**src/rtl/shared_reg_arbiter_if.sv**
```systemverilog
// Requester-side bus of the shared register arbiter: request/write/data in,
// grant status and the shared register value out.
interface shared_reg_arbiter_if #(
  parameter int unsigned WIDTH = 8,
  parameter int unsigned N_REQ = 4
);
  logic [N_REQ-1:0]       req;
  logic [N_REQ-1:0]       we;
  logic [N_REQ*WIDTH-1:0] d_bus;
  logic [N_REQ-1:0]       gnt;
  logic                   busy;
  logic [2:0]             owner;
  logic [WIDTH-1:0]       q;
  logic [WIDTH-1:0]       q_bar;
  logic                   timeout;

  modport slave (
    input  req, we, d_bus,
    output gnt, busy, owner, q, q_bar, timeout
  );

  modport master (
    output req, we, d_bus,
    input  gnt, busy, owner, q, q_bar, timeout
  );
endinterface

```
**src/rtl/shared_reg_arbiter.sv**
```systemverilog
// Round-robin arbiter owning one shared WIDTH-bit register with a hold-time limit.
// Optional SHARED_REG_PRESET_EN adds a preset input selecting the reset value of q.
module shared_reg_arbiter #(
  parameter int unsigned WIDTH    = 8,
  parameter int unsigned N_REQ    = 4,
  parameter int unsigned HOLD_MAX = 8
) (
  input logic clk,
  input logic rst,
`ifdef SHARED_REG_PRESET_EN
  input logic preset,
`endif
  shared_reg_arbiter_if.slave bus
);

  localparam int unsigned IW = (N_REQ > 1) ? $clog2(N_REQ) : 1;
  localparam int unsigned HW = $clog2(HOLD_MAX);

  typedef enum logic [1:0] {IDLE, GRANT, RELEASE} state_t;

  state_t           state_q, state_d;
  logic [N_REQ-1:0] gnt_q, gnt_d;
  logic [2:0]       owner_q, owner_d;
  logic [IW-1:0]    ptr_q, ptr_d;
  logic [HW-1:0]    hold_q, hold_d;
  logic             timeout_q, timeout_d;
  logic [WIDTH-1:0] q_q, q_d;

  logic [IW-1:0]    own_idx;
  logic             own_req;
  logic [WIDTH-1:0] own_data;
  logic             found;
  logic [IW-1:0]    win;
  int unsigned      cand;

  assign own_idx  = owner_q[IW-1:0];
  assign own_req  = bus.req[own_idx];
  assign own_data = bus.d_bus[32'(own_idx)*WIDTH +: WIDTH];

  // Rotating-priority scan starting at ptr; first requester found wins.
  always_comb begin
    found = 1'b0;
    win   = '0;
    cand  = 0;
    for (int unsigned i = 0; i < N_REQ; i++) begin
      cand = (32'(ptr_q) + i) % N_REQ;
      if (!found && bus.req[IW'(cand)]) begin
        found = 1'b1;
        win   = IW'(cand);
      end
    end
  end

  always_comb begin
    state_d   = state_q;
    gnt_d     = gnt_q;
    owner_d   = owner_q;
    ptr_d     = ptr_q;
    hold_d    = hold_q;
    timeout_d = 1'b0;
    q_d       = q_q;
    case (state_q)
      IDLE: begin
        gnt_d = '0;
        if (found) begin
          gnt_d[win] = 1'b1;
          owner_d    = 3'(win);
          hold_d     = '0;
          state_d    = GRANT;
        end
      end
      GRANT: begin
        if (own_req && bus.we[own_idx]) q_d = own_data;
        hold_d = hold_q + 1'b1;
        if (!own_req) begin
          gnt_d   = '0;
          state_d = RELEASE;
        end else if (hold_q == HW'(HOLD_MAX - 1)) begin
          gnt_d     = '0;
          timeout_d = 1'b1;
          state_d   = RELEASE;
        end
      end
      RELEASE: begin
        gnt_d   = '0;
        ptr_d   = (own_idx == IW'(N_REQ - 1)) ? '0 : own_idx + 1'b1;
        state_d = IDLE;
      end
      default: state_d = IDLE;
    endcase
  end

  always_ff @(posedge clk) begin
    if (!rst) begin
      state_q   <= IDLE;
      gnt_q     <= '0;
      owner_q   <= '0;
      ptr_q     <= '0;
      hold_q    <= '0;
      timeout_q <= 1'b0;
`ifdef SHARED_REG_PRESET_EN
      q_q       <= preset ? '1 : '0;
`else
      q_q       <= '0;
`endif
    end else begin
      state_q   <= state_d;
      gnt_q     <= gnt_d;
      owner_q   <= owner_d;
      ptr_q     <= ptr_d;
      hold_q    <= hold_d;
      timeout_q <= timeout_d;
      q_q       <= q_d;
    end
  end

  assign bus.gnt     = gnt_q;
  assign bus.busy    = |gnt_q;
  assign bus.owner   = owner_q;
  assign bus.q       = q_q;
  assign bus.q_bar   = ~q_q;
  assign bus.timeout = timeout_q;

endmodule

```
**src/flat_wrapper.sv**
```systemverilog
// flat-port wrapper written by rule: the top's interface ports become plain ports
module shared_reg_arbiter_flat 
#(
  parameter int unsigned WIDTH    = 8,
  parameter int unsigned N_REQ    = 4,
  parameter int unsigned HOLD_MAX = 8
)
  (clk, rst, bus_req, bus_we, bus_d_bus, bus_gnt, bus_busy, bus_owner, bus_q, bus_q_bar, bus_timeout);
  shared_reg_arbiter_if #(.WIDTH(WIDTH), .N_REQ(N_REQ)) bus_i ();
  input logic clk;
  input logic rst;
  input wire logic [$bits(bus_i.req)-1:0] bus_req;
  input wire logic [$bits(bus_i.we)-1:0] bus_we;
  input wire logic [$bits(bus_i.d_bus)-1:0] bus_d_bus;
  output wire logic [$bits(bus_i.gnt)-1:0] bus_gnt;
  output wire logic [$bits(bus_i.busy)-1:0] bus_busy;
  output wire logic [$bits(bus_i.owner)-1:0] bus_owner;
  output wire logic [$bits(bus_i.q)-1:0] bus_q;
  output wire logic [$bits(bus_i.q_bar)-1:0] bus_q_bar;
  output wire logic [$bits(bus_i.timeout)-1:0] bus_timeout;
  assign bus_i.req = bus_req;
  assign bus_i.we = bus_we;
  assign bus_i.d_bus = bus_d_bus;
  assign bus_gnt = bus_i.gnt;
  assign bus_busy = bus_i.busy;
  assign bus_owner = bus_i.owner;
  assign bus_q = bus_i.q;
  assign bus_q_bar = bus_i.q_bar;
  assign bus_timeout = bus_i.timeout;
  shared_reg_arbiter #(.WIDTH(WIDTH), .N_REQ(N_REQ), .HOLD_MAX(HOLD_MAX)) u_core (.clk(clk), .rst(rst), .bus(bus_i));
endmodule
```
**config.mk**
```make
export PLATFORM = asap7
export DESIGN_NAME = shared_reg_arbiter_flat
export DESIGN_NICKNAME = d
export VERILOG_FILES = /design/src/rtl/shared_reg_arbiter_if.sv /design/src/rtl/shared_reg_arbiter.sv /design/src/flat_wrapper.sv
export SDC_FILE = /design/constraint.sdc
export NUM_CORES = 1
export LEC_CHECK = 0
export BUFFER_PORTS_ARGS = -buffer_cell BUFx3_ASAP7_75t_R
export CORE_ASPECT_RATIO = 1.1
export CORE_UTILIZATION = 43
export CORNER = TC
export DETAILED_ROUTE_END_ITERATION = 7
export HOLD_SLACK_MARGIN = 5.0
export PLACE_DENSITY = 0.76
export SYNTH_ARGS = -nofsm -noshare
export SYNTH_HDL_FRONTEND = slang
export SYNTH_SLANG_ARGS = --single-unit
```
**constraint.sdc**
```tcl
# times in ps, capacitances in fF
create_clock -name clk -period 220 [get_ports clk]
set_input_delay 22 -clock clk [delete_from_list [all_inputs] [get_ports clk]]
set_output_delay 22 -clock clk [all_outputs]
set_load 1 [all_outputs]
```
**asap7_excerpts/config.mk**
```make
# Some lines of asap7/config.mk
# A value set with ?= is a default, which the design's own settings replace.
export DONT_USE_CELLS          = *x1p*_ASAP7* *xp*_ASAP7*
export DONT_USE_CELLS          += SDF* ICG*
export IO_PLACER_H             ?= M4
export IO_PLACER_V             ?= M5
export PLACE_DENSITY ?= 0.60
export MIN_ROUTING_LAYER       ?= M2
export MIN_CLK_ROUTING_LAYER   ?= M4
export MAX_ROUTING_LAYER       ?= M7
```
**asap7_excerpts/tech.lef**
```lef
# Some lines of asap7/lef/asap7_tech_1x_201209.lef
LAYER M2
  TYPE ROUTING ;
  DIRECTION HORIZONTAL ;
  WIDTH 0.018 ;
  PITCH 0.045 0.036 ;
END M2
LAYER M3
  TYPE ROUTING ;
  DIRECTION VERTICAL ;
  PITCH 0.036 ;
  WIDTH 0.018 ;
END M3
LAYER M4
  TYPE ROUTING ;
  DIRECTION HORIZONTAL ;
  PITCH 0.048 ;
  WIDTH 0.024 ;
END M4
LAYER M5
  TYPE ROUTING ;
  DIRECTION VERTICAL ;
  PITCH 0.048 ;
  WIDTH 0.024 ;
END M5
LAYER M6
  TYPE ROUTING ;
  DIRECTION HORIZONTAL ;
  PITCH 0.064 ;
  WIDTH 0.032 ;
END M6
LAYER M7
  TYPE ROUTING ;
  DIRECTION VERTICAL ;
  PITCH 0.064 ;
  WIDTH 0.032 ;
  TYPE ROUTING ;
  DIRECTION VERTICAL ;
END M7
# Some lines of asap7/lef/asap7sc7p5t_28_R_1x_220121a.lef
SITE asap7sc7p5t
  CLASS CORE ;
  SIZE 0.054 BY 0.270 ;
END asap7sc7p5t
```
**asap7_excerpts/setRC.tcl**
```tcl
# Some lines of asap7/setRC.tcl
# kohm/um and fF/um, for estimates until the routed wires are extracted.
set_layer_rc -layer M2 -resistance 4.62311E-02 -capacitance 1.84542E-01
set_layer_rc -layer M3 -resistance 3.63251E-02 -capacitance 1.53955E-01
set_layer_rc -layer M4 -resistance 2.03083E-02 -capacitance 1.89434E-01
set_layer_rc -layer M5 -resistance 1.93005E-02 -capacitance 1.71593E-01
set_layer_rc -layer M6 -resistance 1.18619E-02 -capacitance 1.76146E-01
set_layer_rc -layer M7 -resistance 1.25311E-02 -capacitance 1.47030E-01
set_wire_rc -signal -resistance 3.23151E-02 -capacitance 1.73323E-01
set_wire_rc -clock -resistance 5.13971E-02 -capacitance 1.44549E-01
```
**asap7_excerpts/cells.lib**
```liberty
/* Parts of the Liberty data used for synthesis and timing (excerpt, values as in the source). It
   holds, for a selection of cell families, the type with the most total area after synthesis of run
   1. It also covers part of the worst setup path after layout of run 1. Delay tables are given for
   some arcs of that path, cut to the rows and columns near its slews and loads. Where several
   tables fit an arc's edges, the slowest sets its delay; tables that set no delay on this path are
   left out. All files have the units and conditions of the first. Everything else is left out. */
/* asap7/lib/NLDM/asap7sc7p5t_AO_RVT_TT_nldm_211120.lib.gz */
library (asap7sc7p5t_AO_RVT_TT_nldm_211120) {
  delay_model : table_lookup;
  capacitive_load_unit (1,ff);
  leakage_power_unit : "1pW";
  time_unit : "1ps";
  voltage_unit : "1V";
  input_threshold_pct_fall : 50;
  input_threshold_pct_rise : 50;
  nom_temperature : 25;
  nom_voltage : 0.7;
  output_threshold_pct_fall : 50;
  output_threshold_pct_rise : 50;
  slew_lower_threshold_pct_fall : 10;
  slew_lower_threshold_pct_rise : 10;
  slew_upper_threshold_pct_fall : 90;
  slew_upper_threshold_pct_rise : 90;
  operating_conditions (PVT_0P7V_25C) {
    process : 1;
    temperature : 25;
    voltage : 0.7;
  }
  lu_table_template (delay_template_7x7_x1) {
    variable_1 : input_net_transition;
    variable_2 : total_output_net_capacitance;
  }
  cell (AO21x1_ASAP7_75t_R) {
    area : 0.08748;
    leakage_power () {
      value : 121.333;
    }
    pin (Y) {
      direction : output;
      function : "(A1 * A2) + (B)";
    }
    pin (A1) {
      direction : input;
      capacitance : 0.556025;
      rise_capacitance : 0.556025;
      fall_capacitance : 0.547479;
    }
    pin (A2) {
      direction : input;
      capacitance : 0.57002;
      rise_capacitance : 0.57002;
      fall_capacitance : 0.56961;
    }
    pin (B) {
      direction : input;
      capacitance : 0.570737;
      rise_capacitance : 0.56451;
      fall_capacitance : 0.570737;
    }
  }
  cell (AO21x2_ASAP7_75t_R) {
    area : 0.10206;
    pin (Y) {
      direction : output;
      function : "(A1 * A2) + (B)";
      timing () {
        related_pin : "B";
        timing_sense : positive_unate;
        timing_type : combinational;
        when : "(!A1 * A2)";
        cell_fall (delay_template_7x7_x1) {
          index_1 ("5, 10, 20");
          index_2 ("1.44, 2.88");
          values ( \
            "25.3696, 28.8538", \
            "26.6295, 30.1124", \
            "29.1894, 32.6963" \
          );
        }
      }
    }
    pin (A1) {
      direction : input;
      capacitance : 0.556339;
      rise_capacitance : 0.556339;
      fall_capacitance : 0.548766;
    }
    pin (A2) {
      direction : input;
      capacitance : 0.5718;
      rise_capacitance : 0.5718;
      fall_capacitance : 0.571398;
    }
    pin (B) {
      direction : input;
      capacitance : 0.572446;
      rise_capacitance : 0.565206;
      fall_capacitance : 0.572446;
    }
  }
}
/* asap7/lib/NLDM/asap7sc7p5t_INVBUF_RVT_TT_nldm_220122.lib.gz */
library (asap7sc7p5t_INVBUF_RVT_TT_nldm_211120) {
  lu_table_template (delay_template_7x7_x1) {
    variable_1 : input_net_transition;
    variable_2 : total_output_net_capacitance;
  }
  cell (BUFx6f_ASAP7_75t_R) {
    area : 0.1458;
    pin (Y) {
      direction : output;
      function : "A";
      timing () {
        related_pin : "A";
        timing_sense : positive_unate;
        timing_type : combinational;
        cell_fall (delay_template_7x7_x1) {
          index_1 ("10, 20");
          index_2 ("2.88, 5.76, 11.52");
          values ( \
            "17.6858, 19.9362, 23.7036", \
            "21.2604, 23.4789, 27.2467" \
          );
        }
      }
    }
    pin (A) {
      direction : input;
      capacitance : 1.20287;
      rise_capacitance : 1.20169;
      fall_capacitance : 1.20287;
    }
  }
}
/* asap7/lib/NLDM/asap7sc7p5t_OA_RVT_TT_nldm_211120.lib.gz */
library (asap7sc7p5t_OA_RVT_TT_nldm_211120) {
  lu_table_template (delay_template_7x7_x1) {
    variable_1 : input_net_transition;
    variable_2 : total_output_net_capacitance;
  }
  cell (OA211x2_ASAP7_75t_R) {
    area : 0.11664;
    leakage_power () {
      value : 158.446;
    }
    pin (Y) {
      direction : output;
      function : "(A1 * B * C) + (A2 * B * C)";
      timing () {
        related_pin : "A2";
        timing_sense : positive_unate;
        timing_type : combinational;
        cell_fall (delay_template_7x7_x1) {
          index_1 ("10, 20");
          index_2 ("1.44, 2.88");
          values ( \
            "32.887, 36.8456", \
            "35.7935, 39.7477" \
          );
        }
      }
    }
    pin (A1) {
      direction : input;
      capacitance : 0.488092;
      rise_capacitance : 0.483123;
      fall_capacitance : 0.488092;
    }
    pin (A2) {
      direction : input;
      capacitance : 0.516908;
      rise_capacitance : 0.516651;
      fall_capacitance : 0.516908;
    }
    pin (B) {
      direction : input;
      capacitance : 0.393812;
      rise_capacitance : 0.393812;
      fall_capacitance : 0.387549;
    }
    pin (C) {
      direction : input;
      capacitance : 0.404454;
      rise_capacitance : 0.404454;
      fall_capacitance : 0.395856;
    }
  }
}
/* asap7/lib/NLDM/asap7sc7p5t_SEQ_RVT_TT_nldm_220123.lib */
library (asap7sc7p5t_SEQ_RVT_TT_nldm_220123) {
  lu_table_template (delay_template_7x7) {
    variable_1 : input_net_transition;
    variable_2 : total_output_net_capacitance;
  }
  cell (DFFHQNx1_ASAP7_75t_R) {
    area : 0.2916;
    leakage_power () {
      value : 229.737;
    }
    pin (QN) {
      direction : output;
      function : "IQN";
      timing () {
        related_pin : "CLK";
        timing_sense : non_unate;
        timing_type : rising_edge;
        cell_rise (delay_template_7x7) {
          index_1 ("20, 40, 80");
          index_2 ("0.72, 1.44, 2.88");
          values ( \
            "51.8696, 56.7494, 64.6866", \
            "57.2704, 62.1524, 70.0953", \
            "64.7174, 69.5804, 77.5282" \
          );
        }
      }
    }
    pin (CLK) {
      direction : input;
      capacitance : 0.474736;
      rise_capacitance : 0.474467;
      fall_capacitance : 0.474736;
    }
    pin (D) {
      direction : input;
      capacitance : 0.558822;
      rise_capacitance : 0.558822;
      fall_capacitance : 0.555706;
    }
    ff (IQN,IQNN) {
      clocked_on : "CLK";
      next_state : "!D";
    }
  }
}
/* asap7/lib/NLDM/asap7sc7p5t_SIMPLE_RVT_TT_nldm_211120.lib.gz */
library (asap7sc7p5t_SIMPLE_RVT_TT_nldm_211120) {
  lu_table_template (delay_template_7x7_x1) {
    variable_1 : input_net_transition;
    variable_2 : total_output_net_capacitance;
  }
  cell (AND2x2_ASAP7_75t_R) {
    area : 0.08748;
    leakage_power () {
      value : 149.786;
    }
    pin (Y) {
      direction : output;
      function : "(A * B)";
    }
    pin (A) {
      direction : input;
      capacitance : 0.483326;
      rise_capacitance : 0.483326;
      fall_capacitance : 0.470103;
    }
    pin (B) {
      direction : input;
      capacitance : 0.526322;
      rise_capacitance : 0.526025;
      fall_capacitance : 0.526322;
    }
  }
  cell (NAND2x1_ASAP7_75t_R) {
    area : 0.08748;
    pin (Y) {
      direction : output;
      function : "(!A) + (!B)";
      timing () {
        related_pin : "B";
        timing_sense : negative_unate;
        timing_type : combinational;
        cell_fall (delay_template_7x7_x1) {
          index_1 ("10, 20");
          index_2 ("0.72, 1.44");
          values ( \
            "8.14373, 10.2745", \
            "10.2158, 13.1088" \
          );
        }
      }
    }
    pin (A) {
      direction : input;
      capacitance : 0.990183;
      rise_capacitance : 0.990183;
      fall_capacitance : 0.953971;
    }
    pin (B) {
      direction : input;
      capacitance : 0.990331;
      rise_capacitance : 0.988843;
      fall_capacitance : 0.990331;
    }
  }
  cell (OR3x1_ASAP7_75t_R) {
    area : 0.08748;
    pin (Y) {
      direction : output;
      function : "(A) + (B) + (C)";
      timing () {
        related_pin : "C";
        timing_sense : positive_unate;
        timing_type : combinational;
        cell_fall (delay_template_7x7_x1) {
          index_1 ("5, 10, 20");
          index_2 ("0.72, 1.44");
          values ( \
            "27.9606, 31.5357", \
            "29.074, 32.6708", \
            "31.1625, 34.7543" \
          );
        }
      }
    }
    pin (A) {
      direction : input;
      capacitance : 0.591509;
      rise_capacitance : 0.591509;
      fall_capacitance : 0.589412;
    }
    pin (B) {
      direction : input;
      capacitance : 0.553062;
      rise_capacitance : 0.541743;
      fall_capacitance : 0.553062;
    }
    pin (C) {
      direction : input;
      capacitance : 0.553348;
      rise_capacitance : 0.540973;
      fall_capacitance : 0.553348;
    }
  }
}
```
## Word level (Yosys, flattened, before mapping)

Index checks and enable logic that the tools add are counted.

| operators by class | value |
|---|---|
| $add $sub $neg | 5 |
| multipliers | 0 |
| div/mod/pow operators | 0 |
| order comparisons | 7 |
| equal/unequal tests | 6 |
| shift operators | 1 |
| multiplexer cells | 34 |
| bitwise gates (word level) | 1 |
| reductions and logical operators | 18 |

Operators by type and width:

| operator | count |
|---|---|
| $shiftx A32 B6 Y8 | 1 |
| $lt A2 B3 Y1 const B | 6 |
| $mux W2 | 8 |
| $bmux W1 S2 | 6 |
| $mux W1 | 12 |
| $mux W4 | 3 |
| $pmux W4 S3 | 1 |
| $reduce_and A2 Y1 | 5 |
| $not A8 Y8 | 1 |
| $pmux W3 S2 | 1 |
| $logic_and A1 B1 Y1 | 5 |
| $add A2 B1 Y2 const B | 2 |
| $add A2 B2 Y2 const B | 2 |
| $eq A2 B2 Y1 const B | 2 |
| $pmux W2 S2 | 1 |
| $reduce_or A4 Y1 | 1 |
| $add A3 B1 Y3 const B | 1 |
| $eq A3 B3 Y1 const B | 1 |
| $logic_not A1 Y1 | 3 |
| $mux W3 | 1 |
| $ne A3 B3 Y1 const B | 1 |
| $reduce_and A3 Y1 | 1 |
| $reduce_bool A3 Y1 | 1 |
| $demux W1 S2 | 1 |
| other kinds (5) | 5 |

| storage, ports and cells | value |
|---|---|
| flip-flop bits (word level) | 22 |
| latch bits | 0 |
| bits in writable memories | 0 |
| bits in read-only memories | 0 |
| bits of input ports | 42 |
| output and inout bits | 25 |
| logic and storage cells | 79 |
| memories | 0 |

## Logic depth before layout (Yosys ltp)

Gate-level depths: netlist of run 1.

| logic depth | value |
|---|---|
| word-level depth | 18 |
| mapped depth | 7 |
| depth with buffers taken out | 5 |

## Worst setup path before layout of run 1

No wires, ideal clock.

| timing | value |
|---|---|
| path type | register to register |
| start | reg u_core.owner_q[0] (netlist: u_core.bus.owner[0]) |
| end | reg u_core.q_q[0] (netlist: u_core.bus.q[0]) |
| library setup time | 5.7 ps |
| arrival time | 235.2 ps |
| required time | 214.3 ps |
| slack | -20.9 ps |
| stages on the path, launching flop included | 8 |
| buffers on the path | 2 |
| clock period less this slack | 240.9 ps |
| path through | DFFHQNx1 -> INVx2 -> BUFx6f -> OA211x2 -> AO21x1 -> BUFx3 -> OA211x2 -> AO21x2 |

| between the ends | value |
|---|---|
| longest elaborated chain between the ends | 4 |
| elaborated cells on any way between the ends | 7 |
| classes of those cells | shift: 1; mux: 4; reduce/logical: 2 |

RTL lines:

| element | line | RTL |
|---|---|---|
| from (decl) | shared_reg_arbiter.sv:23 | `logic [2:0] owner_q, owner_d;` |
| from (signal assigned) | shared_reg_arbiter.sv:109 | `owner_q <= owner_d;` |
| parallel branches: the longest is 4 deep, another holds $shiftx A32 B6 Y8 | - |  |
| to (signal assigned) | shared_reg_arbiter.sv:113 | `q_q <= q_d;` |
| to (decl) | shared_reg_arbiter.sv:27 | `logic [WIDTH-1:0] q_q, q_d;` |

Several ways; the timed one is not identified. The select of a mux whose other input is x is not followed.
A chain may end at the register's enable or synchronous reset.

## Worst setup path after layout of run 1

| timing | value |
|---|---|
| start | reg u_core.owner_q[1] (netlist: u_core.bus.owner[1]) |
| end | reg u_core.q_q[6] (netlist: u_core.bus.q[6]) |

The elaborated chain is that of the path after synthesis.

## Use of the excerpt's cells after synthesis of run 1

Cells by type:

| library cell | count | total area (µm²) |
|---|---|---|
| DFFHQNx1 | 22 | 6.415 |
| OA211x2 | 23 | 2.683 |
| AO21x1 | 20 | 1.750 |
| AND2x2 | 19 | 1.662 |
| AO21x2 | 8 | 0.816 |
| NAND2x1 | 8 | 0.700 |
| BUFx6f | 3 | 0.437 |
| OR3x1 | 3 | 0.262 |
| other types (22) | 78 | 6.561 |
| total | 184 | 21.287 |

## Slew, load and delay along the final worst setup path of run 1

With extracted wires. A load is pins plus wire; the timer also models wire resistance, so a delay can differ from the table's value at that load.

| launch | value |
|---|---|
| path type | register to register |
| launch clock arrival | 46.6 ps |

Arc by arc:

| library cell | timing arc | transitions | wire delay to the input (ps) | input transition (ps) | fanout | load capacitance (fF) | cell delay (ps) |
|---|---|---|---|---|---|---|---|
| DFFHQNx1 | CLK to QN | rise to rise | 0.0 | 35.3 | 1 | 1.24 | 59.5 |
| BUFx6f | A to Y | rise to rise | 0.1 | 22.7 | 12 | 8.98 | 25.0 |
| NAND2x1 | B to Y | rise to fall | 0.4 | 18.1 | 1 | 0.48 | 8.9 |
| OA211x2 | C to Y | fall to fall | 0.0 | 9.5 | 2 | 1.29 | 38.0 |
| OR3x1 | C to Y | fall to fall | 0.1 | 14.7 | 1 | 1.25 | 32.6 |
| BUFx6f | A to Y | fall to fall | 0.1 | 15.6 | 11 | 8.80 | 23.6 |
| OA211x2 | A2 to Y | fall to fall | 0.9 | 15.8 | 1 | 0.75 | 32.6 |
| AO21x2 | B to Y | fall to fall | 0.1 | 13.1 | 1 | 0.61 | 25.4 |

| at the end point | value |
|---|---|
| arrival time | 293.9 ps |
| required time | 266.2 ps |
| slack | -27.7 ps |

==> results_tabular.tex, run 1 <==
\begin{tabular}{lr}
\hline
Metric & Value \\
\hline
\multicolumn{2}{l}{\textbf{Clocking}} \\
\quad Worst-skew pair later-pin latency & 47 ps \\
\quad Clock root cell & BUFx2 \\
\quad Clock transition at path regs & 35 ps \\
\quad Maximum clock insertion buffer count & 2 \\
\quad TritonCTS clock tree & done \\
\quad CTS Buf Count & 3 \\
\quad H-Tree Level Count & 1 \\
\quad Number of clock sinks & 22 \\
\multicolumn{2}{l}{\textbf{Timing}} \\
\quad Unrepaired setup endpoints after global routing & true \\
\quad Max-slew headroom at the worst pin & 78.8\% \\
\quad Number of hold violations in the final report & 0 \\
\quad Setup skew after layout & 4.40 ps \\
\quad F\_max & 4040 MHz \\
\quad Final period utilization & 113\% \\
\quad Fin crit period & 248 ps \\
\quad Final setup fails & 16 \\
\quad Final Max Slew Viols & 0 \\
\quad Slew @ Worst Pin & 67.9 ps \\
\quad Hold slack & 8.34 ps \\
\quad Post-layout worst setup margin & -27.7 ps \\
\multicolumn{2}{l}{\textbf{Power and ir drop}} \\
\quad Fraction of power consumed by the clock network & about 12\% \\
\quad Max rail drop VDD & 2.91 mV \\
\quad Switching power share of the total & 31.7\% \\
\quad Total power per unit cell area & 13,100 mW/mm2 \\
\quad Sequential share of power & 37.3\% \\
\quad Power share of the combinational group & about half \\
\quad Internal portion of total power & 263 uW \\
\quad Net Switching & 122 uW \\
\quad Leakage power of the design & 0.0299 uW \\
\multicolumn{2}{l}{\textbf{Route}} \\
\quad Number of DRC markers after the initial detailed-route iteration & 31 \\
\quad M3 routed WL & 214 um \\
\quad Vias after detailed routing & 1,849 \\
\quad Initial DRT Pass Iterations & 3 \\
\quad Routed M2 length & between 150 and 200 um \\
\quad Post-detailed-routing wire length & about 470 um \\
\quad M4 wire length & approximately 43 um \\
\quad Average wire per standard cell & 1.50 um \\
\quad Final ANT Viol Nets & 0 \\
\quad Per-cell via count in the routed design & 5.93 \\
\quad Remaining routing DRC violations & 0 \\
\multicolumn{2}{l}{\textbf{Global route}} \\
\quad Tot GR Track Use & under 10\% \\
\quad Global-route wire length before repair & about 770 um \\
\quad Via count of the first global-routing pass & 1,749 \\
\quad Largest net degree at the start of global routing & 28 \\
\quad Global route total overflow & 0 \\
\multicolumn{2}{l}{\textbf{Floorplan}} \\
\quad Effective utilization at floorplan & 44.0\% \\
\quad Die width & 8.71 um \\
\quad DIE AREA & $\sim$80 um2 \\
\quad Number of placed I/O pins & 67 \\
\quad Total core area & between 40 and 50 um2 \\
\quad Std cell rows & 27 \\
\quad Floorplan die height & $\sim$9.4 um \\
\multicolumn{2}{l}{\textbf{Logic synthesis}} \\
\quad Nets in the synthesized netlist & roughly 230 \\
\quad Register area share after synthesis & 30.1\% \\
\quad Synthesized area divided by synthesized cell count & 0.116 um2 \\
\quad Library cells used by synthesis & 30 \\
\quad Syn Inst Count & 184 \\
\quad Post-synth design cell area & 21.3 um2 \\
\quad Synthesis warning total & 1 \\
\quad Synth Register Bits & 22 \\
\multicolumn{2}{l}{\textbf{Critical path}} \\
\quad Worst Setup End Kind & register \\
\quad CP max stage delay & 59 ps \\
\quad WS Path Type & reg -> reg \\
\quad Count of buffering cells on the critical path with inverters included & 2 \\
\quad Cells along the critical path & BUFx6f > NAND2x1 > OA211x2 > OR3x1 > BUFx6f > OA211x2 > AO21x2 \\
\quad Gate family responsible for the most delay along the worst path & compound AO/OA/AOI/OAI gates \\
\quad Data required time at the worst endpoint & 266 ps \\
\quad Startpoint types & register \\
\quad Max FO, Critical Path & 12 \\
\quad Critical Path AT & between 200 and 300 ps \\
\quad Worst-path cell with the longest stage delay & DFFHQNx1 \\
\multicolumn{2}{l}{\textbf{Place}} \\
\quad Final RePlAce weighted congestion & 0.489 \\
\quad Cells after DPL & 307 \\
\quad Post-Place Setup Slack & -23.8 ps \\
\quad Final HPWL from detailed placement & slightly below 400 um \\
\quad Number of buffers added on ports & 65 \\
\multicolumn{2}{l}{\textbf{Job}} \\
\quad MaxCap Viol Count & 0 \\
\multicolumn{2}{l}{\textbf{Final layout}} \\
\quad Area growth from synthesis to final layout & 38.6\% \\
\quad Layout cell share with drive strength beyond 1 & 59.3\% \\
\quad Net count, final & 302 \\
\quad Multi-input gate area in the final layout & 12.4 um2 \\
\quad Sequential cell area in the final layout & 6.42 um2 \\
\quad \# fillers & 289 \\
\quad Ant. Diodes & 0 \\
\quad Filler-free cell count of the finished design & around 310 \\
\multicolumn{2}{l}{\textbf{Worst hold path}} \\
\quad Worst min-delay path class & in -> reg \\
\multicolumn{2}{l}{\textbf{Run status}} \\
\quad Outcome & finished, violations left \\
\quad Failing checks & setup timing \\
\hline
\end{tabular}
==> sequential cells by signal, indices dropped and copies added (netlist names) <==
name,count
u_core.ptr_q,2
u_core.bus.timeout,1
u_core.bus.owner,2
u_core.bus.gnt,4
u_core.hold_q,3
u_core.state_q,2
u_core.bus.q,8
==> Yosys cell counts (all sizes together) <==
cell type	number	area share, %
XOR2	1	0.75
AND2	19	7.8
OA211	23	13
BUF	13	5.9
AOI22	1	0.68
AOI211	2	1.6
DFFHQN	22	30
OR4	1	0.48
OA22	1	0.68
AOI21	3	1.6
OR2	10	4.1
OR3	3	1.2
AO32	2	1.1
NAND3	1	0.75
OAI21	3	1.6
AO22	2	1.2
INV	27	5.7
AO21	28	12
AND4	3	1.4
AO221	2	1.4
AND3	4	1.6
TIELO	1	0.21
NOR2	4	1.9
NAND2	8	3.3
==> power by group through the flow <==
stage | Combinational [uW] | Clock (uW) | Sequential [uW]
2_1_floorplan | 135 | 0 | 149
3_3_place_gp | 190 | 0 | 149
3_5_place_dp | 191 | 0 | 150
4_1_cts | 194 | 48.2 | 144
5_1_grt | 203 | 51.1 | 145
6_report | 194 | 47.6 | 144
==> per-stage QoR <==
stage	setup TNS [ps]	total power, uW	cell area (um2)	util, %
3_5_place_dp	-262	340	29.0	60.0
2_1_floorplan	-151	284	21.3	-
6_report	-282	386	29.5	60.9
4_1_cts	-291	386	29.4	60.7
5_1_grt	-355	399	29.5	60.9
3_3_place_gp	-229	339	29.0	60.0
==> cell type report <==
type                    instances  share of cell area (%)
multi-input cells             121                    41.9
repair buffers                 84                    25.9
flip-flops and latches         22                    21.7
well taps                      54                    5.34
inverters                      27                    4.20
clock buffers                   3                   0.741
tie cells                       1                   0.148
==> final timing paths <==
path	startpoint	depth (start not counted)	end	slack [ps]
worst max register to register	u_core.bus.owner[1]	7	u_core.bus.q[6]	-28
worst min-delay path	rst	2	u_core.hold_q[1]	8
worst min register to register	u_core.hold_q[2]	2	u_core.hold_q[2]	67
worst max-delay path	u_core.bus.owner[1]	7	u_core.bus.q[6]	-28
==> cell families (layout without fill, tap and decap cells) <==
| family | Yosys count | in the layout | share of synthesized area (%) |
|---|---|---|---|
| compound gates | 67 | 67 | 34.7 |
| xor+xnor | 1 | 1 | 0.753 |
| other cells | 1 | 1 | 0.205 |
| simple gates | 53 | 53 | 22.7 |
| flops | 22 | 22 | 30.1 |
| buf+inv | 40 | 114 | 11.6 |
==> timing repair <==
action / 4_1_cts / 5_1_grt
endpoints found under the setup margin: 15 / 16
pin swaps: 3 / 1
endpoints found under the hold margin: 0 / 0
resized for setup: 3 / 0
hold buffers: 0 / 0
setup buffers: 1 / 1
==> layer usage <==
metal | vias to the layer above | track usage [%] | share of wire (%)
M1 | 778 | - | -
M2 | 917 | 15.7 | 38
M3 | 115 | 13.4 | 46
M4 | 39 | 2.32 | 9.2
M5 | 0 | 3.76 | 7.7
M6 | 0 | 0 | 0
M7 | - | 0 | 0
==> placed cells by master, fill, tap and decap left out <==
| cell type | synthesis | routed |
|---|---|---|
| BUFx3 | 3 | 79 |
| INVx1 | 25 | 24 |
| OA211x2 | 23 | 23 |
| DFFHQNx1 | 22 | 22 |
| AO21x1 | 20 | 20 |
| AND2x2 | 19 | 19 |
| OR2x2 | 10 | 10 |
| NAND2x1 | 8 | 8 |
| AO21x2 | 8 | 8 |
| BUFx6f | 3 | 5 |
| AND3x1 | 4 | 4 |
| AND4x1 | 3 | 3 |
| OAI21x1 | 3 | 3 |
| OR3x1 | 3 | 3 |
| AOI21x1 | 3 | 3 |
| NOR2x1 | 3 | 3 |
| BUFx2 | 6 | 3 |
| INVx2 | 2 | 2 |
| AO221x1 | 2 | 2 |
| AOI211x1 | 2 | 2 |
| AO32x1 | 2 | 2 |
| AO22x1 | 2 | 2 |
| INVx3 | 0 | 1 |
| OR4x1 | 1 | 1 |
| NOR2x2 | 1 | 1 |
| NAND3x1 | 1 | 1 |
| OA22x2 | 1 | 1 |
| AOI22x1 | 1 | 1 |
| XOR2x2 | 1 | 1 |
| TIELOx1 | 1 | 1 |
(Power assumes the default switching activity.)
==> inputs of run 2 (changes only) <==
Settings changed: HOLD_SLACK_MARGIN 5.0 to 2.0, MAX_ROUTING_LAYER set to M5, SETUP_SLACK_MARGIN set to 10.0.
==> results_tabular.tex, run 2 (same netlist as run 1, synthesis figures left out) <==
\begin{tabular}{lr}
\hline
Metric & Value \\
\hline
\multicolumn{2}{l}{\textbf{Run status}} \\
\quad Outcome & finished, violations left \\
\quad Failing checks & setup timing \\
\multicolumn{2}{l}{\textbf{Floorplan}} \\
\quad DIE AREA & 81.7 um2 (unchanged) \\
\quad Total core area & 48.4 um2 (unchanged) \\
\quad Effective utilization at floorplan & 44.0\% (unchanged) \\
\quad Die width & 8.71 um (unchanged) \\
\quad Std cell rows & 27 (unchanged) \\
\quad Floorplan die height & 9.38 um (unchanged) \\
\quad Number of placed I/O pins & 67 (unchanged) \\
\multicolumn{2}{l}{\textbf{Clocking}} \\
\quad Maximum clock insertion buffer count & 2 (unchanged) \\
\quad Resized Gates After CTS & 2 (-1) \\
\quad Number of setup buffers added after CTS & 0 (-1) \\
\quad Clock transition at path regs & 36 ps (about the same) \\
\quad Clock root cell & BUFx2 \\
\quad Number of clock sinks & 22 (unchanged) \\
\quad H-Tree Level Count & 1 (unchanged) \\
\quad Number of hold-repair buffers added at the cts stage & 0 (unchanged) \\
\quad TritonCTS clock tree & done \\
\quad Worst-skew pair later-pin latency & 47 ps (about the same) \\
\quad CTS Buf Count & 3 (unchanged) \\
\multicolumn{2}{l}{\textbf{Critical path}} \\
\quad Cells along the critical path & BUFx3 > BUFx4f > AND2x2 > AO21x1 > OR2x2 > OA211x2 > AO21x2 \\
\quad CP max stage delay & 64 ps (+4 ps) \\
\quad Count of buffering cells on the critical path with inverters included & 2 (unchanged) \\
\quad Startpoint types & register \\
\quad Length in cells of the worst reg-to-reg path & 7 (unchanged) \\
\quad FF-to-FF setup slack & -27 ps (about the same) \\
\quad Critical Path AT & 298 ps (+4 ps) \\
\quad WS Path Type & reg -> reg \\
\quad Data required time at the worst endpoint & 271 ps (+5 ps) \\
\quad Gate family responsible for the most delay along the worst path & compound AO/OA/AOI/OAI gates \\
\quad R2r startpoint & u\_core.bus.owner[1] \\
\quad Critical path depth in cells & 7 (unchanged) \\
\quad Endpoint of the most critical register-to-register path & u\_core.bus.q[5] \\
\quad Worst-path cell with the longest stage delay & DFFHQNx1 \\
\quad Worst Setup End Kind & register \\
\quad Max FO, Critical Path & 13 (+1) \\
\multicolumn{2}{l}{\textbf{Route}} \\
\quad Post-detailed-routing wire length & 464 um (-1.1\%) \\
\quad Per-cell via count in the routed design & 5.89 (-0.58\%) \\
\quad Vias after detailed routing & 1,850 (+0.054\%) \\
\quad Average wire per standard cell & 1.48 um (-1.7\%) \\
\quad Final ANT Viol Nets & 0 (unchanged) \\
\quad Number of DRC markers after the initial detailed-route iteration & 45 (+45\%) \\
\quad Initial DRT Pass Iterations & 2 (-1) \\
\quad Remaining routing DRC violations & 0 (unchanged) \\
\multicolumn{2}{l}{\textbf{Place}} \\
\quad Cell area after placement & 29.3 um2 (+1.0\%) \\
\quad Number of buffers added on ports & 65 (unchanged) \\
\quad Final RePlAce weighted congestion & 0.523 (+7.1\%) \\
\quad Final HPWL from detailed placement & 395 um (+0.25\%) \\
\multicolumn{2}{l}{\textbf{Timing}} \\
\quad Final Max Slew Viols & 0 (unchanged) \\
\quad Final period utilization & 112\% (-0.41 points) \\
\quad Post-layout worst setup margin & -26.8 ps (+0.905 ps) \\
\quad Setup skew after layout & 4.03 ps (-0.370 ps) \\
\quad Slew @ Worst Pin & 56.0 ps (-11.9 ps) \\
\quad Unrepaired setup endpoints after global routing & true \\
\quad F\_max & 4050 MHz (+0.37\%) \\
\quad Max-slew headroom at the worst pin & 82.5\% (+3.7 points) \\
\quad Number of hold violations in the final report & 0 (unchanged) \\
\quad Hold slack & 8.49 ps (+0.151 ps) \\
\quad Final setup fails & 16 (unchanged) \\
\quad Fin crit period & 247 ps (-0.905 ps) \\
\multicolumn{2}{l}{\textbf{Final layout}} \\
\quad Sequential cell area in the final layout & 6.42 um2 (unchanged) \\
\quad Commonest non-fill, non-tap cell in the layout & BUFx3 \\
\quad Ant. Diodes & 0 (unchanged) \\
\quad Top library cells by usage in the layout, fill and taps aside & BUFx3 (81), INVx1 (24), OA211x2 (23) \\
\quad \# fillers & 296 (+2.4\%) \\
\quad Cell area after layout & 29.6 um2 (+0.40\%) \\
\quad Area growth from synthesis to final layout & 39.1\% \\
\quad Net count, final & 304 (+0.66\%) \\
\quad Layout cell share with drive strength beyond 1 & 60.0\% (+0.70 points) \\
\quad Flip-flop count of the largest register, all copies and words added & 8 (unchanged) \\
\quad Multi-input gate area in the final layout & 12.4 um2 (+0.12\%) \\
\multicolumn{2}{l}{\textbf{Worst hold path}} \\
\quad Number of cells on the worst hold path & 2 (unchanged) \\
\quad Hold\_sp & rst \\
\quad Worst min-delay path class & in -> reg \\
\quad Worst hold path endpoint & u\_core.bus.timeout \\
\multicolumn{2}{l}{\textbf{Power and ir drop}} \\
\quad Total power per unit cell area & 13,100 mW/mm2 (about the same) \\
\quad Pwr Total & 387 uW (+0.30\%) \\
\quad Leakage power of the design & 0.0300 uW (+0.54\%) \\
\quad Max rail drop VDD & 2.88 mV (-1.1\%) \\
\multicolumn{2}{l}{\textbf{Global route}} \\
\quad Tot GR Track Use & 9.56\% (+2.4 points) \\
\quad Via count of the first global-routing pass & 1,850 (+5.8\%) \\
\quad Global route total overflow & 0 (unchanged) \\
\quad Global-route wire length before repair & 791 um (+3.1\%) \\
\quad Largest net degree at the start of global routing & 28 (unchanged) \\
\multicolumn{2}{l}{\textbf{Job}} \\
\quad MaxCap Viol Count & 0 (unchanged) \\
\hline
\end{tabular}
==> run 2: changes by cell type in the layout (fill, tap and decap cells not counted), sizes merged <==
| cell | previous run | this run |
|---|---|---|
| BUF | 87 | 89 |
==> run 2: worst register-to-register path: stages, from the launching register on <==
cell	delay, ps
DFFHQNx1	64
BUFx3	32
BUFx4f	28
AND2x2	24
AO21x1	22
OR2x2	22
OA211x2	35
AO21x2	24
==> run 2: area by class of cell <==
class / instances / area share [%]
clock buffers: 3 / 0.739
tie cells: 1 / 0.148
repair buffers: 86 / 26.2
flip-flops and latches: 22 / 21.7
well taps: 54 / 5.32
inverters: 27 / 4.14
multi-input cells: 121 / 41.8
==> run 2: worst max path at each step <==
| stage | from | end | slack (ps) |
|---|---|---|---|
| after floorplan | u_core.bus.owner[0] | u_core.bus.q[0] | -18 |
| after global placement | u_core.bus.owner[1] | u_core.bus.q[2] | -29 |
| after detailed placement | u_core.bus.owner[1] | u_core.bus.q[4] | -32 |
| after CTS | u_core.bus.owner[1] | u_core.bus.q[3] | -26 |
| after global routing | u_core.bus.owner[1] | bus_owner[1] | -33 |
| final | u_core.bus.owner[1] | u_core.bus.q[5] | -27 |
==> run 2: through the flow <==
step	instances	worst slack (ps)	TNS [ps]	utilization, %
global placement	311	-29.4	-269	60.6
global route	314	-32.9	-400	61.2
finish	314	-26.8	-305	61.2
CTS	314	-26.4	-298	61.1
detailed placement	311	-31.9	-308	60.6
floorplan	184	-18.2	-151	-
==> run 2: per-layer routing <==
layer,share of wire (%),wire length (um),vias to the layer above,track usage [%]
M7,0,0,-,-
M6,0,0,0,-
M5,8.2,38,0,4.39
M4,6.7,31,44,1.81
M3,44,205,98,13.3
M2,41,189,926,16.5
M1,-,-,782,-
==> run 2: power breakdown <==
part / internal [uW] / leakage, uW / switching (uW)
logic: 113 / 0.0249 / 81.2
registers: 136 / 0.00488 / 7.70
clock network: 14.3 / 0.000205 / 34.2
total: 264 / 0.0300 / 123
==> inputs of run 3 (changes only) <==
Settings changed: REMOVE_ABC_BUFFERS set to 1.
==> results_tabular.tex, run 3 (same netlist as run 1, synthesis figures left out) <==
\begin{tabular}{lr}
\hline
Metric & Value \\
\hline
\multicolumn{2}{l}{\textbf{Timing}} \\
\quad Hold slack & 20.5 ps (+12.1 ps) \\
\quad Setup tns final & -250 ps (+55.7 ps) \\
\quad Setup skew after layout & 4.31 ps (+0.281 ps) \\
\quad Final period utilization & 110\% (-2.6 points) \\
\quad Post-layout worst setup margin & -21.1 ps (+5.76 ps) \\
\quad Unrepaired setup endpoints after global routing & true \\
\quad Fin crit period & 241 ps (-5.76 ps) \\
\quad Final Max Slew Viols & 0 (unchanged) \\
\quad Slew @ Worst Pin & 58.5 ps (+2.54 ps) \\
\quad Max-slew headroom at the worst pin & 81.7\% (-0.79 points) \\
\quad F\_max & 4150 MHz (+2.4\%) \\
\quad Final setup fails & 16 (unchanged) \\
\quad Number of hold violations in the final report & 0 (unchanged) \\
\multicolumn{2}{l}{\textbf{Final layout}} \\
\quad Area growth from synthesis to final layout & 39.2\% (about the same) \\
\quad Commonest non-fill, non-tap cell in the layout & BUFx3 \\
\quad Ant. Diodes & 0 (unchanged) \\
\quad \# fillers & 293 (-1.0\%) \\
\quad Net count, final & 303 (-0.33\%) \\
\quad Top library cells by usage in the layout, fill and taps aside & BUFx3 (78), INVx1 (25), OA211x2 (23) \\
\quad Layout cell share with drive strength beyond 1 & 60.0\% (unchanged) \\
\quad Flip-flop count of the largest register, all copies and words added & 8 (unchanged) \\
\multicolumn{2}{l}{\textbf{Route}} \\
\quad Vias after detailed routing & 1,860 (+0.54\%) \\
\quad Final ANT Viol Nets & 0 (unchanged) \\
\quad Remaining routing DRC violations & 0 (unchanged) \\
\quad Per-cell via count in the routed design & 5.92 (+0.54\%) \\
\quad Post-detailed-routing wire length & 457 um (-1.5\%) \\
\quad Average wire per standard cell & 1.46 um (-1.5\%) \\
\quad Number of DRC markers after the initial detailed-route iteration & 73 (+62\%) \\
\quad Initial DRT Pass Iterations & 3 (+1) \\
\multicolumn{2}{l}{\textbf{Run status}} \\
\quad Failing checks & setup timing \\
\quad Outcome & finished, violations left \\
\multicolumn{2}{l}{\textbf{Global route}} \\
\quad Global-route wire length before repair & 776 um (-1.9\%) \\
\quad Largest net degree at the start of global routing & 28 (unchanged) \\
\quad Global route total overflow & 0 (unchanged) \\
\quad Via count of the first global-routing pass & 1,880 (+1.6\%) \\
\quad Tot GR Track Use & 9.44\% (-0.11 points) \\
\multicolumn{2}{l}{\textbf{Critical path}} \\
\quad Endpoint of the most critical register-to-register path & u\_core.bus.q[6] \\
\quad Critical Path AT & 292 ps (-6 ps) \\
\quad CP max stage delay & 60 ps (-3 ps) \\
\quad Worst Setup End Kind & register \\
\quad Length in cells of the worst reg-to-reg path & 6 (-1) \\
\quad Max FO, Critical Path & 15 (+2) \\
\quad WS Path Type & reg -> reg \\
\quad Cell mode on critical path & OA211x2 \\
\quad Worst-path cell with the longest stage delay & DFFHQNx1 \\
\quad Data required time at the worst endpoint & 271 ps (about the same) \\
\quad FF-to-FF setup slack & -21 ps (+6 ps) \\
\quad Cells along the critical path & BUFx6f > NAND2x1 > OA211x2 > OR3x2 > OA211x2 > AO21x2 \\
\quad Startpoint types & register \\
\quad R2r startpoint & u\_core.bus.owner[1] \\
\multicolumn{2}{l}{\textbf{Clocking}} \\
\quad H-Tree Level Count & 1 (unchanged) \\
\quad CTS Buf Count & 3 (unchanged) \\
\quad Worst-skew pair later-pin latency & 49 ps (+2 ps) \\
\quad Clock transition at path regs & 39 ps (+3 ps) \\
\quad TritonCTS clock tree & done \\
\quad Clock root cell & BUFx2 \\
\quad Number of setup buffers added after CTS & 0 (unchanged) \\
\quad Maximum clock insertion buffer count & 2 (unchanged) \\
\quad Number of clock sinks & 22 (unchanged) \\
\multicolumn{2}{l}{\textbf{Floorplan}} \\
\quad Std cell rows & 27 (unchanged) \\
\quad Floorplan die height & 9.38 um (unchanged) \\
\quad Number of placed I/O pins & 67 (unchanged) \\
\quad Die width & 8.71 um (unchanged) \\
\quad Total core area & 48.4 um2 (unchanged) \\
\quad DIE AREA & 81.7 um2 (unchanged) \\
\quad Effective utilization at floorplan & 44.0\% (unchanged) \\
\multicolumn{2}{l}{\textbf{Worst hold path}} \\
\quad Worst min-delay path class & in -> reg \\
\quad Hold\_sp & rst \\
\quad Worst hold path endpoint & u\_core.state\_q[1] \\
\quad Number of cells on the worst hold path & 3 (+1) \\
\multicolumn{2}{l}{\textbf{Place}} \\
\quad Final RePlAce weighted congestion & 0.570 (+9.0\%) \\
\quad Final HPWL from detailed placement & 375 um (-5.1\%) \\
\quad Number of buffers added on ports & 65 (unchanged) \\
\multicolumn{2}{l}{\textbf{Power and ir drop}} \\
\quad Max rail drop VDD & 3.29 mV (+14\%) \\
\quad Total power per unit cell area & 13,200 mW/mm2 (+1.0\%) \\
\quad Leakage power of the design & 0.0299 uW (-0.51\%) \\
\multicolumn{2}{l}{\textbf{Job}} \\
\quad MaxCap Viol Count & 0 (unchanged) \\
\hline
\end{tabular}
-- run 3: timing repair --
| action | CTS | global route |
|---|---|---|
| resized for setup | 3 | 1 |
| pin swaps | 1 | 2 |
| endpoints found under the setup margin | 16 | 17 |
| gates cloned | 1 | 0 |
| hold endpoints to repair | 0 | 3 |
| hold buffers | 0 | 1 |
-- run 3: worst max path at each step --
| stage | start | to | slack, ps | cells past startpoint |
|---|---|---|---|---|
| after CTS | u_core.bus.owner[1] | u_core.bus.q[6] | -21 | 6 |
| after floorplan | u_core.bus.owner[1] | u_core.bus.q[0] | -82 | 5 |
| final | u_core.bus.owner[1] | u_core.bus.q[6] | -21 | 6 |
| after detailed placement | u_core.bus.owner[1] | u_core.bus.q[2] | -36 | 6 |
| after global routing | u_core.bus.owner[1] | u_core.bus.q[3] | -25 | 6 |
| after global placement | u_core.bus.owner[1] | u_core.bus.q[0] | -33 | 6 |
-- run 3: where the power goes --
group / switching [uW] / leakage (uW) / internal [uW]
Clock: 37.8 / 0.000281 / 16.1
Sequential: 7.42 / 0.00488 / 136
Combinational: 81.2 / 0.0247 / 113
Total: 126 / 0.0299 / 265
-- run 3: metal layers --
metal / part of all wire (%) / wire length (um) / track usage (%) / vias to the layer above
M7: 0 / 0 / - / -
M6: 0 / 0 / - / 0
M5: 7.7 / 35 / 3.97 / 0
M4: 8.1 / 37 / 2.16 / 47
M3: 44 / 203 / 12.9 / 113
M2: 40 / 181 / 16.6 / 917
M1: - / - / - / 783
-- run 3: final cells by class --
| class | count | area (um2) | share of cell area, % |
|---|---|---|---|
| inverters | 27 | 1.21 | 4.08 |
| clock buffers | 3 | 0.219 | 0.738 |
| tie cells | 1 | 0.0437 | 0.148 |
| multi-input cells | 122 | 12.5 | 42.2 |
| well taps | 54 | 1.57 | 5.31 |
| repair buffers | 84 | 7.60 | 25.6 |
| clock inverters | 1 | 0.0729 | 0.246 |
| flip-flops and latches | 22 | 6.42 | 21.7 |
-- run 3: worst max-delay path: cells and delay by family (launching register included) --
kind / cells / cell delay, ps
and+or+nand+nor: 2 / 56
AOI/OAI and AO/OA: 3 / 99
buffers and inverters: 1 / 26
DFF: 1 / 60
-- run 3: through the flow --
stage	power [uW]	instances	setup WS, ps	util (%)	area (um2)
floorplan	266	171	-81.7	-	20.0
global placement	340	308	-32.6	60.1	29.1
detailed placement	341	308	-36.4	60.1	29.1
CTS	392	313	-21.3	61.0	29.5
global route	407	314	-24.8	61.2	29.6
finish	391	314	-21.1	61.2	29.6
